### src/rtl/reg_write_arbiter_pkg.sv
// Shared widths, constants and the write-request record used by the
// register write arbiter and its result queue.
package reg_write_arbiter_pkg;

   localparam int REG_W  = 5;
   localparam int DATA_W = 32;
   localparam logic [REG_W-1:0] ZERO_REG = '0;

   typedef struct packed {
      logic [REG_W-1:0]  wn;
      logic [DATA_W-1:0] wd;
   } wr_req_t;

   function automatic logic is_real_reg(input logic [REG_W-1:0] wn);
      return wn != ZERO_REG;
   endfunction

endpackage

### src/rtl/wr_fifo.sv
// Circular queue of pending long-latency register writes, exposing every
// entry's register number so the arbiter can flag pending reads.
module wr_fifo
   import reg_write_arbiter_pkg::*;
#(
   parameter int DEPTH = 4
) (
   input  logic                              clk,
   input  logic                              reset,
   input  logic                              push,
   input  logic                              pop,
   input  wr_req_t                           push_data,
   output wr_req_t                           head,
   output logic [$clog2(DEPTH+1)-1:0]        count,
   output logic                              full,
   output logic                              empty,
   output logic [DEPTH-1:0]                  valid,
   output logic [DEPTH-1:0][REG_W-1:0]       entry_wn
);

   localparam int PW = $clog2(DEPTH);
   localparam int CW = $clog2(DEPTH+1);

   logic [PW-1:0] wr_ptr_q, wr_ptr_d;
   logic [PW-1:0] rd_ptr_q, rd_ptr_d;
   logic [CW-1:0] count_q, count_d;
   wr_req_t [DEPTH-1:0] mem_q, mem_d;

   always_comb begin
      mem_d    = mem_q;
      wr_ptr_d = wr_ptr_q;
      rd_ptr_d = rd_ptr_q;
      count_d  = count_q;
      if (push) begin
         mem_d[wr_ptr_q] = push_data;
         wr_ptr_d        = wr_ptr_q + 1'b1;
      end
      if (pop) begin
         rd_ptr_d = rd_ptr_q + 1'b1;
      end
      case ({push, pop})
         2'b10:   count_d = count_q + 1'b1;
         2'b01:   count_d = count_q - 1'b1;
         default: count_d = count_q;
      endcase
   end

   always_ff @(posedge clk) begin
      if (reset) begin
         wr_ptr_q <= '0;
         rd_ptr_q <= '0;
         count_q  <= '0;
      end else begin
         wr_ptr_q <= wr_ptr_d;
         rd_ptr_q <= rd_ptr_d;
         count_q  <= count_d;
      end
   end

   // Storage needs no reset: validity comes only from pointers and count.
   always_ff @(posedge clk) begin
      mem_q <= mem_d;
   end

   always_comb begin
      valid = '0;
      for (int i = 0; i < DEPTH; i++) begin
         valid[i]    = CW'(PW'(i) - rd_ptr_q) < count_q;
         entry_wn[i] = mem_q[i].wn;
      end
   end

   assign head  = mem_q[rd_ptr_q];
   assign count = count_q;
   assign full  = count_q == CW'(DEPTH);
   assign empty = count_q == '0;

endmodule

### src/rtl/reg_write_arbiter.sv
// Merges pipeline writeback and queued long-latency results onto the single
// register file write port, with starvation-driven pipeline stall requests.
module reg_write_arbiter
   import reg_write_arbiter_pkg::*;
#(
   parameter int DEPTH      = 4,
   parameter int STARVE_MAX = 8
) (
   input  logic              Clk,
   input  logic              Reset,
   input  logic              WB_RegWrite,
   input  logic [REG_W-1:0]  WB_WN,
   input  logic [DATA_W-1:0] WB_WD,
   input  logic              LU_Valid,
   output logic              LU_Ready,
   input  logic [REG_W-1:0]  LU_WN,
   input  logic [DATA_W-1:0] LU_WD,
   input  logic [REG_W-1:0]  RN1,
   input  logic [REG_W-1:0]  RN2,
   output logic              RegWrite,
   output logic [REG_W-1:0]  WN,
   output logic [DATA_W-1:0] WD,
   output logic              Pend1,
   output logic              Pend2,
   output logic              Stall_Req
);

   localparam int CW = $clog2(DEPTH+1);
   localparam int SW = $clog2(STARVE_MAX+1);

   logic              wb_eff, lu_push, grant_head, drained;
   logic              fifo_full, fifo_empty;
   logic [CW-1:0]     fifo_count;
   wr_req_t           fifo_head;
   logic [DEPTH-1:0]  fifo_valid;
   logic [DEPTH-1:0][REG_W-1:0] fifo_wn;

   logic              reg_write_q, reg_write_d;
   logic [REG_W-1:0]  wn_q, wn_d;
   logic [DATA_W-1:0] wd_q, wd_d;
   logic [SW-1:0]     starve_q, starve_d;
   logic              stall_q, stall_d;

   wr_fifo #(.DEPTH(DEPTH)) u_fifo (
      .clk       (Clk),
      .reset     (Reset),
      .push      (lu_push),
      .pop       (grant_head),
      .push_data ('{wn: LU_WN, wd: LU_WD}),
      .head      (fifo_head),
      .count     (fifo_count),
      .full      (fifo_full),
      .empty     (fifo_empty),
      .valid     (fifo_valid),
      .entry_wn  (fifo_wn)
   );

   // While stalling, the head always wins; a WB write arriving then is dropped.
   always_comb begin
      wb_eff      = WB_RegWrite && is_real_reg(WB_WN);
      lu_push     = LU_Valid && LU_Ready && is_real_reg(LU_WN);
      grant_head  = !fifo_empty && (stall_q || !wb_eff);
      reg_write_d = grant_head || wb_eff;
      wn_d        = wn_q;
      wd_d        = wd_q;
      if (grant_head) begin
         wn_d = fifo_head.wn;
         wd_d = fifo_head.wd;
      end else if (wb_eff) begin
         wn_d = WB_WN;
         wd_d = WB_WD;
      end

      starve_d = starve_q;
      if (fifo_empty || grant_head) begin
         starve_d = '0;
      end else if (starve_q != SW'(STARVE_MAX)) begin
         starve_d = starve_q + 1'b1;
      end

      drained = (fifo_empty && !lu_push) ||
                (fifo_count == CW'(1) && grant_head && !lu_push);
      stall_d = drained ? 1'b0 : (stall_q || starve_q == SW'(STARVE_MAX));
   end

   always_ff @(posedge Clk) begin
      if (Reset) begin
         reg_write_q <= 1'b0;
         wn_q        <= '0;
         wd_q        <= '0;
         starve_q    <= '0;
         stall_q     <= 1'b0;
      end else begin
         reg_write_q <= reg_write_d;
         wn_q        <= wn_d;
         wd_q        <= wd_d;
         starve_q    <= starve_d;
         stall_q     <= stall_d;
      end
   end

   always_comb begin
      Pend1 = reg_write_q && wn_q == RN1;
      Pend2 = reg_write_q && wn_q == RN2;
      for (int i = 0; i < DEPTH; i++) begin
         if (fifo_valid[i] && fifo_wn[i] == RN1) Pend1 = 1'b1;
         if (fifo_valid[i] && fifo_wn[i] == RN2) Pend2 = 1'b1;
      end
      Pend1 = Pend1 && is_real_reg(RN1);
      Pend2 = Pend2 && is_real_reg(RN2);
   end

   assign LU_Ready  = !fifo_full;
   assign RegWrite  = reg_write_q;
   assign WN        = wn_q;
   assign WD        = wd_q;
   assign Stall_Req = stall_q;

endmodule

### config.mk
export PLATFORM = asap7
export DESIGN_NAME = reg_write_arbiter
export DESIGN_NICKNAME = d
export VERILOG_FILES = /design/src/rtl/reg_write_arbiter_pkg.sv /design/src/rtl/wr_fifo.sv /design/src/rtl/reg_write_arbiter.sv
export SDC_FILE = /design/constraint.sdc
export NUM_CORES = 1
export LEC_CHECK = 0
export BUFFER_PORTS_ARGS = -buffer_cell BUFx2_ASAP7_75t_R
export CAP_MARGIN = 20
export CELL_PAD_IN_SITES_DETAIL_PLACEMENT = 1
export CELL_PAD_IN_SITES_GLOBAL_PLACEMENT = 1
export CORE_MARGIN = 2.5
export CORE_UTILIZATION = 47
export CORNER = BC
export CTS_CLUSTER_DIAMETER = 50
export DETAILED_ROUTE_END_ITERATION = 16
export GPL_TIMING_DRIVEN = 1
export MAX_ROUTING_LAYER = M5
export PLACE_DENSITY_LB_ADDON = 0.1
export SLEW_MARGIN = 5
export SYNTH_ARGS = -nofsm -noshare
export SYNTH_HDL_FRONTEND = slang
export SYNTH_SLANG_ARGS = --single-unit
### constraint.sdc
# times in ps, capacitances in fF
create_clock -name Clk -period 220 [get_ports Clk]
set_clock_uncertainty 10 [all_clocks]
set_input_delay 11 -clock Clk [delete_from_list [all_inputs] [get_ports Clk]]
set_output_delay 11 -clock Clk [all_outputs]
set_load 1 [all_outputs]
==> flow_summary.ini, run 1 <==
[run_status]
outcome = finished with violations
violations = negative setup slack

[critical_path]
crit_fanout = 4
path_class = register to output pin
critPathSlowestCell = DFFHQNx1
reg2reg_to = u_fifo.entry_wn[10]
critPathTopFamily = compound AO/OA/AOI/OAI gates
crit_required_ps = 199
start_kind = register
worst-path-buf-inv = 2
worstReg2RegStart = u_fifo.count[1]
reg2reg_slack_ps = -14
crit_arrival_ps = 234
slowest_delay_ps = 42
path_cells = BUFx3, OR3x1, AOI22x1, AO32x1, AO221x1, OA21x2, BUFx3
rr_worst_depth = 9
crit_top_cell = BUFx3
end_kind = output pin

[logic_synthesis]
synth_cell_type_count = 36
async_flop_share_pct = 0
syn_area_per_cell_um2 = 0.128
synth_nets = 1206
yosys_warnings = 1
netlist_instances = 1118
ys_ff_latch = 198
ys.flop_type = DFFHQNx1
synth-seq-area-share_pct = 40.5
syn_area_um2 = 143

[timing]
period_minus_slack_ps = 255
fin_ws_ps = -35.4
slew_headroom_pct = 79.5
tightestPinTransition_ps = 65.7
min_period_over_period_pct = 116
rsz0062_at_grt = yes
hold_viol = 0
setup_viol = 13
fin_tns_setup_ps = -160
max_freq_mhz = 3920
drv_slew = 0

[clock_network]
cts_made_buffers = 17
clk_path_buf_depth = 2
cts_root_buf = BUFx4
cts_max_level = 4
cts_sinks = 198
cts_tree = done
clk_latency_ps = 64
clk_pin_slew_ps = 14

[placed_design]
dp_cells = 1320
gp_congestion = 0.574
hpwlAfterDp_um = 2510
post-place-ws_ps = 9.90
port_buffers = 129

[routing]
route.detailed.drc = 0
antenna_left = 0
routed_wl_um = 4220
drt_iter0_drc = 263
drtPass1Iterations = 4
vias_per_cell = 7.22
wl_m2_um = 1540
routedWlPerCell_um = 2.51
m3_length_um = 2200
via_count = 12200
wl_m4_um = 371

[power_and_ir_drop]
p_int_uw = 4420
ir_worst_vdd_v = 0.0118
power_density_mw_per_mm2 = 35300
power_frac_comb_pct = 42.6
swShare_pct = 31.9
power.total_uw = 6490
switching_power_uw = 2070
pwr-share-clk_pct = 17.9
p_leak_uw = 0.119
p_seq_share_pct = 39.4

[hold_path]
hold_start = WB_WD[4]
hold_class = input pin to register
worst_hold_path.endpoint = WD[4]
hold_depth = 6

[floorplan]
initial_utilization_pct = 48.4
die_area_um2 = 503
io-pin-count = 130
die_h_um = 22.4
coreArea_um2 = 295
rows = 63
fp.dieW_um = 22.4

[cells_and_area]
mostFrequentLayoutCells = BUFx2, DFFHQNx1, INVx1
post-route-util_pct = 62.4
diodes = 0
fin_nets = 1633
stdcell_count = 1684
final_common_cell = BUFx2
drive_above_1_share_pct = 49.4
areaGrowthSynthToFinish_pct = 29.0
fillers = 2315

[flow_run]
max_cap_violations = 0

[global_routing]
gr-total-overflow = 0
grt_pass1_wl_um = 6190
grt_max_degree = 65
grt_pass1_vias = 11400
grt_usage_pct = 12.4
-- layer usage --
layer	vias to the layer above	track usage [%]	part of all wire, %
M2	6724	20.1	36
M4	110	2.92	8.8
M3	628	20.9	52
M5	0	2.11	2.5
M7	-	-	0
M1	4702	-	-
M6	0	-	0
-- kinds of logic after synthesis --
logic type	Yosys count	synth area share [%]
flip-flops	198	40.5
AND/OR/NAND/NOR	352	22.9
buffers and inverters	226	9.59
AO/OA/AOI/OAI	291	21.3
XOR/XNOR	51	5.73
-- state kept, by name, indices dropped and copies added (netlist names) --
signal,count
WN,5
u_fifo.mem_q,128
u_fifo.entry_wn,20
starve_q,4
u_fifo.rd_ptr_q,2
WD,32
Stall_Req,1
u_fifo.count,3
u_fifo.wr_ptr_q,2
RegWrite,1
-- final cells by class --
cell class	count	area, um2	share of cell area, %
clock buffers	25	4.84	2.63
flip-flops and latches	198	57.8	31.4
repair buffers	511	40.1	21.8
multi-input cells	694	71.4	38.8
well taps	126	3.67	2.00
inverters	123	5.39	2.93
clock inverters	7	0.889	0.483
-- through the flow --
| step | area, um2 | hold WS, ps |
|---|---|---|
| 6_report | 184 | 2.89 |
| 3_5_place_dp | 153 | 21.1 |
| 4_1_cts | 180 | -35.0 |
| 2_1_floorplan | 143 | 4.58 |
| 5_1_grt | 184 | 0.289 |
| 3_3_place_gp | 153 | 20.9 |
-- worst register-to-register path, stage by stage, from the launching register on --
cell      delay (ps)
DFFHQNx1          42
AND2x4            20
BUFx3             13
AOI221x1          21
AND3x2            33
BUFx3             18
BUFx4f            21
NOR2x1            20
AO21x1            18
BUFx2             13
-- how the worst max path moves through the flow --
| stage | startpoint | end | cells after the start |
|---|---|---|---|
| floorplan | u_fifo.count[1] | u_fifo.entry_wn[0] | 9 |
| global route | u_fifo.count[0] | Pend2 | 7 |
| detailed placement | WB_WN[4] | u_fifo.count[2] | 7 |
| CTS | u_fifo.count[0] | Pend2 | 7 |
| global placement | WB_WN[4] | u_fifo.count[2] | 7 |
| finish | u_fifo.count[0] | Pend2 | 7 |
-- synthesized netlist by cell type, types with 2 or more instances --
library cell  count  area share [%]
OA211x2          75             6.1
AO21x2           30             2.1
XNOR2x2           6            0.67
NOR3x1            3            0.34
OAI21x1           3            0.25
XOR2x2           45             5.1
BUFx6f            6            0.61
AND2x2           10            0.61
AOI221x1          2            0.29
NAND2x1          79             4.8
OR2x2            39             2.4
AOI22x1           3            0.31
AND5x1            7            0.57
AO21x1          121             7.4
OA21x2            9            0.64
AND3x1            9            0.55
BUFx3            12            0.74
NOR2x1           77             4.7
AO32x1           39             3.2
DFFHQNx1        198              40
AND4x1           78             5.6
OR3x1            43             2.6
BUFx2            84             4.3
AO221x1           2            0.20
INVx1           123             3.8
AOI21x1           2            0.16
OR5x1             4            0.33
-- power groups by stage --
stage,Clock [uW],Sequential [uW],Combinational (uW)
after floorplan,0,2570,2030
after global placement,0,2600,2410
after detailed placement,0,2600,2420
after CTS,1170,2560,2680
after global routing,1200,2580,2890
final,1170,2560,2770
-- what timing repair did --
action	CTS	global route
setup buffers	9	7
pin swaps	4	5
gates cloned	0	5
endpoints found under the setup margin	2	30
resized for setup	7	15
hold buffers	275	36
hold endpoints to repair	197	25
Power figures use the tool's default switching activity.
==> run 2: changes to the inputs <==
--- a/config.mk
+++ b/config.mk
@@ -10,7 +10,7 @@
 export CELL_PAD_IN_SITES_DETAIL_PLACEMENT = 1
 export CELL_PAD_IN_SITES_GLOBAL_PLACEMENT = 1
 export CORE_MARGIN = 2.5
-export CORE_UTILIZATION = 47
+export CORE_UTILIZATION = 50
 export CORNER = BC
 export CTS_CLUSTER_DIAMETER = 50
 export DETAILED_ROUTE_END_ITERATION = 16
==> constraint.sdc (replaced) <==
# times in ps, capacitances in fF
create_clock -name Clk -period 330 [get_ports Clk]
set_clock_uncertainty 10 [all_clocks]
set_input_delay 16.5 -clock Clk [delete_from_list [all_inputs] [get_ports Clk]]
set_output_delay 16.5 -clock Clk [all_outputs]
set_load 1 [all_outputs]
==> flow_summary.ini, run 2 (synthesis results as in run 1) <==
[run_status]
outcome = complete, no violations

[clock_network]
cts_max_level = 4
clk_pin_slew_ps = 18
clk_path_buf_depth = 2
cts_sinks = 198
cts_made_buffers = 17
cts_tree = done
cts_hold_buf = 265
cts_resized = 0
clk_latency_ps = 66
cts_root_buf = BUFx4
cts_setup_buffers = 0

[critical_path]
worstReg2RegStart = u_fifo.rd_ptr_q[1]
critPathSlowestCell = DFFHQNx1
end_kind = output pin
crit_start = u_fifo.rd_ptr_q[1]
path_cells = INVx1, OA21x2, AOI21x1, AO22x1, OA31x2, BUFx2
reg2reg_to = WD[12]
slowest_delay_ps = 72
rr_worst_depth = 5
start_kind = register
path_class = register to output pin
reg2reg_slack_ps = 58
crit_arrival_ps = 280
crit_required_ps = 304
endpoint = Pend1
crit_fanout = 16

[cells_and_area]
drive_above_1_share_pct = 46.9
fin_nets = 1571
mostFrequentLayoutCells = BUFx2, DFFHQNx1, INVx1
final_common_cell = BUFx2
stdcell_count = 1618
regMostFlops = u_fifo.mem_q
post-route-util_pct = 64.7
areaGrowthSynthToFinish_pct = 25.8
diodes = 0
fillers = 2180
largest_register_ffs = 128

[timing]
tightestPinTransition_ps = 171
drv_slew = 0
setup_viol = 0
rsz0062_at_grt = no
fin_ws_ps = 23.4
fin_hold_ws_ps = 1.05
slew_headroom_pct = 46.5
max_freq_mhz = 3260
hold_viol = 0
min_period_over_period_pct = 92.9
fin_tns_setup_ps = 0
period_minus_slack_ps = 307

[global_routing]
grt_usage_pct = 12.5
gr-total-overflow = 0
grt_max_degree = 104
grt_pass1_vias = 10900
grt_pass1_wl_um = 5930

[placed_design]
gp_congestion = 0.563
dp_cells = 1289
post-place-ws_ps = 65.6
port_buffers = 129
hpwlAfterDp_um = 2300

[floorplan]
die_area_um2 = 479
coreArea_um2 = 277
initial_utilization_pct = 51.4
rows = 61
io-pin-count = 130
fp.dieW_um = 21.9
die_h_um = 21.9

[routing]
drt_iter0_drc = 275
via_count = 11800
m3_length_um = 2010
vias_per_cell = 7.27
route.detailed.drc = 0
routed_wl_um = 3960
wl_m4_um = 325
antenna_left = 0
routedWlPerCell_um = 2.45
drtPass1Iterations = 4
wl_m2_um = 1500

[power_and_ir_drop]
p_leak_uw = 0.113
ir_worst_vdd_v = 0.00822
power_density_mw_per_mm2 = 24300

[hold_path]
hold_class = input pin to register

[flow_run]
max_cap_violations = 0
## run 2: metal layers
| layer | vias up | share of wire (%) | track usage, % |
|---|---|---|---|
| M7 | - | 0 | - |
| M6 | 0 | 0 | - |
| M5 | 0 | 3.3 | 2.35 |
| M4 | 109 | 8.2 | 2.78 |
| M3 | 584 | 51 | 20.5 |
| M2 | 6499 | 38 | 20.6 |
| M1 | 4578 | - | - |
## run 2: worst min-delay path by stage
stage                               endpoint  cells after the start  slack [ps]      start
after floorplan             u_fifo.mem_q[10]                      1          10  LU_WD[10]
after global placement      u_fifo.mem_q[89]                      2          27  LU_WD[15]
after detailed placement    u_fifo.mem_q[76]                      2          27   LU_WD[2]
after CTS                              WD[7]                      3         -29   WB_WD[7]
after global routing      u_fifo.wr_ptr_q[1]                      5           2      Reset
final                     u_fifo.rd_ptr_q[1]                      5           1      Reset
## run 2: cell type report
| class | instances | area (um2) | share of cell area, % |
|---|---|---|---|
| clock buffers | 22 | 5.35 | 2.98 |
| well taps | 122 | 3.56 | 1.98 |
| repair buffers | 449 | 33.6 | 18.7 |
| clock inverters | 10 | 2.51 | 1.40 |
| flip-flops and latches | 198 | 57.8 | 32.2 |
| multi-input cells | 694 | 71.3 | 39.7 |
| inverters | 123 | 5.39 | 3.01 |
## run 2: where the power goes
| group | internal [uW] | total, uW | switching (uW) |
|---|---|---|---|
| clock | 499 | 896 | 397 |
| combinational | 980 | 1740 | 756 |
| sequential | 1490 | 1730 | 247 |
## run 2: worst max-delay path, delay by kind of cell, from the launching register on
family	cells	cell delay [ps]
AO/OA/AOI/OAI	4	78
flip-flops	1	72
buffers and inverters	2	60
## run 2: per-stage QoR
step	power, uW	instance area, um2
after floorplan	3060	143
after global placement	3280	150
after detailed placement	3290	150
after CTS	4330	177
after global routing	4490	179
final	4370	179
==> run 3: changes to the inputs <==
--- a/config.mk
+++ b/config.mk
@@ -8,15 +8,16 @@
 export BUFFER_PORTS_ARGS = -buffer_cell BUFx2_ASAP7_75t_R
 export CAP_MARGIN = 20
 export CELL_PAD_IN_SITES_DETAIL_PLACEMENT = 1
-export CELL_PAD_IN_SITES_GLOBAL_PLACEMENT = 1
+export CELL_PAD_IN_SITES_GLOBAL_PLACEMENT = 2
 export CORE_MARGIN = 2.5
-export CORE_UTILIZATION = 50
+export CORE_UTILIZATION = 42
 export CORNER = BC
 export CTS_CLUSTER_DIAMETER = 50
 export DETAILED_ROUTE_END_ITERATION = 16
 export GPL_TIMING_DRIVEN = 1
 export MAX_ROUTING_LAYER = M5
 export PLACE_DENSITY_LB_ADDON = 0.1
+export RECOVER_POWER = 100
 export SLEW_MARGIN = 5
 export SYNTH_ARGS = -nofsm -noshare
 export SYNTH_HDL_FRONTEND = slang
==> flow_summary.ini, run 3 (synthesis results as in run 1) <==
[global_routing]
grt_pass1_wl_um = 6020
gr-total-overflow = 0
grt_pass1_vias = 11000
grt_max_degree = 75
grt_usage_pct = 11.1

[routing]
routedWlPerCell_um = 2.43
routed_wl_um = 3970
drt_iter0_drc = 269
via_count = 11400
route.detailed.drc = 0
drtPass1Iterations = 4
vias_per_cell = 7.01
antenna_left = 0

[floorplan]
fp.dieW_um = 23.4
die_h_um = 23.4
initial_utilization_pct = 43.0
coreArea_um2 = 332
rows = 67
io-pin-count = 130
die_area_um2 = 549

[hold_path]
hold_class = input pin to register

[cells_and_area]
areaGrowthSynthToFinish_pct = 24.7
fin_nets = 1572
stdcell_area_um2 = 178
regMostFlops = u_fifo.mem_q
diodes = 0
mostFrequentLayoutCells = BUFx2, DFFHQNx1, INVx1
largest_register_ffs = 128
drive_above_1_share_pct = 46.9
final_common_cell = BUFx2

[timing]
max_freq_mhz = 3210
rsz0062_at_grt = no
period_minus_slack_ps = 311
slew_headroom_pct = 32.8
fin_hold_ws_ps = 3.42
fin_tns_setup_ps = 0
hold_viol = 0
fin_ws_ps = 18.5
min_period_over_period_pct = 94.4
setup_viol = 0
drv_slew = 0
tightestPinTransition_ps = 215

[placed_design]
gp_congestion = 0.570
hpwlAfterDp_um = 2420
postPlaceCellArea_um2 = 150
port_buffers = 129
post-place-ws_ps = 69.7

[power_and_ir_drop]
p_int_uw = 2880
switching_power_uw = 1370
p_seq_share_pct = 40.3
swShare_pct = 32.3
power.total_uw = 4250
ir_worst_vdd_v = 0.00669
p_leak_uw = 0.111
power_density_mw_per_mm2 = 23900
power_frac_comb_pct = 40.8
pwr-share-clk_pct = 18.8

[critical_path]
slowest_delay_ps = 70
start_kind = register
critPathSlowestCell = AND3x1
reg2reg_slack_ps = 19
crit_arrival_ps = 358
end_kind = register
crit_fanout = 21
path_class = register to register
path_cells = INVx1, AOI221x1, AND3x1, BUFx3, NOR2x1, AO21x1, BUFx2
crit_required_ps = 376

[clock_network]
clk_pin_slew_ps = 14
cts_sinks = 198
cts_root_buf = BUFx4
cts_made_buffers = 17
clk_latency_ps = 66
cts_resized = 0
cts_tree = done
clk_path_buf_depth = 2
cts_max_level = 4

[run_status]
outcome = complete, no violations

[flow_run]
max_cap_violations = 0
run 3: cell types whose count changed in the layout (fill, tap and decap cells not counted), moves of 2 or more:
cell,change
BUFx6f,+3
INVx6,+2
CKINVDCx6p67,-4
BUFx24,-3
BUFx3,-9
BUFx2,+8
CKINVDCx5p33,+2
INVx3,+3
run 3: area by class of cell:
class | instances | area [um2]
clock buffers | 20 | 4.48
clock inverters | 12 | 1.85
fillers | 2458 | 154
inverters | 123 | 5.39
multi-input cells | 694 | 71.2
flip-flops and latches | 198 | 57.8
well taps | 134 | 3.91
repair buffers | 450 | 33.4
run 3: worst max-delay path, delay by kind of cell, from the launching register on:
family	cells	cell delay, ps
flip-flops	1	64
AND/OR/NAND/NOR	2	80
AO/OA/AOI/OAI	2	44
buffers and inverters	3	87
run 3: repair_timing:
action | in CTS | in global routing
setup buffers | 0 | 0
setup endpoints to repair | 0 | 0
hold buffers | 267 | 32
hold endpoints to repair | 197 | 21
run 3: path summary, 6_finish.rpt:
kind | to | depth (start not counted) | from
min | starve_q[2] | 5 | WB_RegWrite
min reg2reg | WD[12] | 2 | WD[12]
max reg2reg | u_fifo.mem_q[102] | 7 | u_fifo.count[2]
max | u_fifo.mem_q[102] | 7 | u_fifo.count[2]
run 3: metal layers:
| metal | track usage (%) | wire length [um] |
|---|---|---|
| M2 | 18.6 | 1620 |
| M4 | 2.20 | 226 |
| M6 | - | 0 |
| M3 | 17.7 | 1980 |
| M5 | 2.55 | 141 |
| M7 | - | 0 |
run 3: power groups by stage:
| stage | logic (uW) | registers (uW) | clock network, uW |
|---|---|---|---|
| 3_3_place_gp | 1530 | 1750 | 0 |
| 6_report | 1730 | 1710 | 799 |
| 2_1_floorplan | 1350 | 1710 | 0 |
| 3_5_place_dp | 1540 | 1750 | 0 |
| 5_1_grt | 1820 | 1730 | 831 |
| 4_1_cts | 1720 | 1710 | 808 |
run 3: stage by stage:
stage / instances / utilization, %
2_1_floorplan: 1118 / -
3_3_place_gp: 1300 / 45.2
3_5_place_dp: 1300 / 45.2
4_1_cts: 1599 / 53.0
5_1_grt: 1631 / 53.6
6_report: 1631 / 53.6
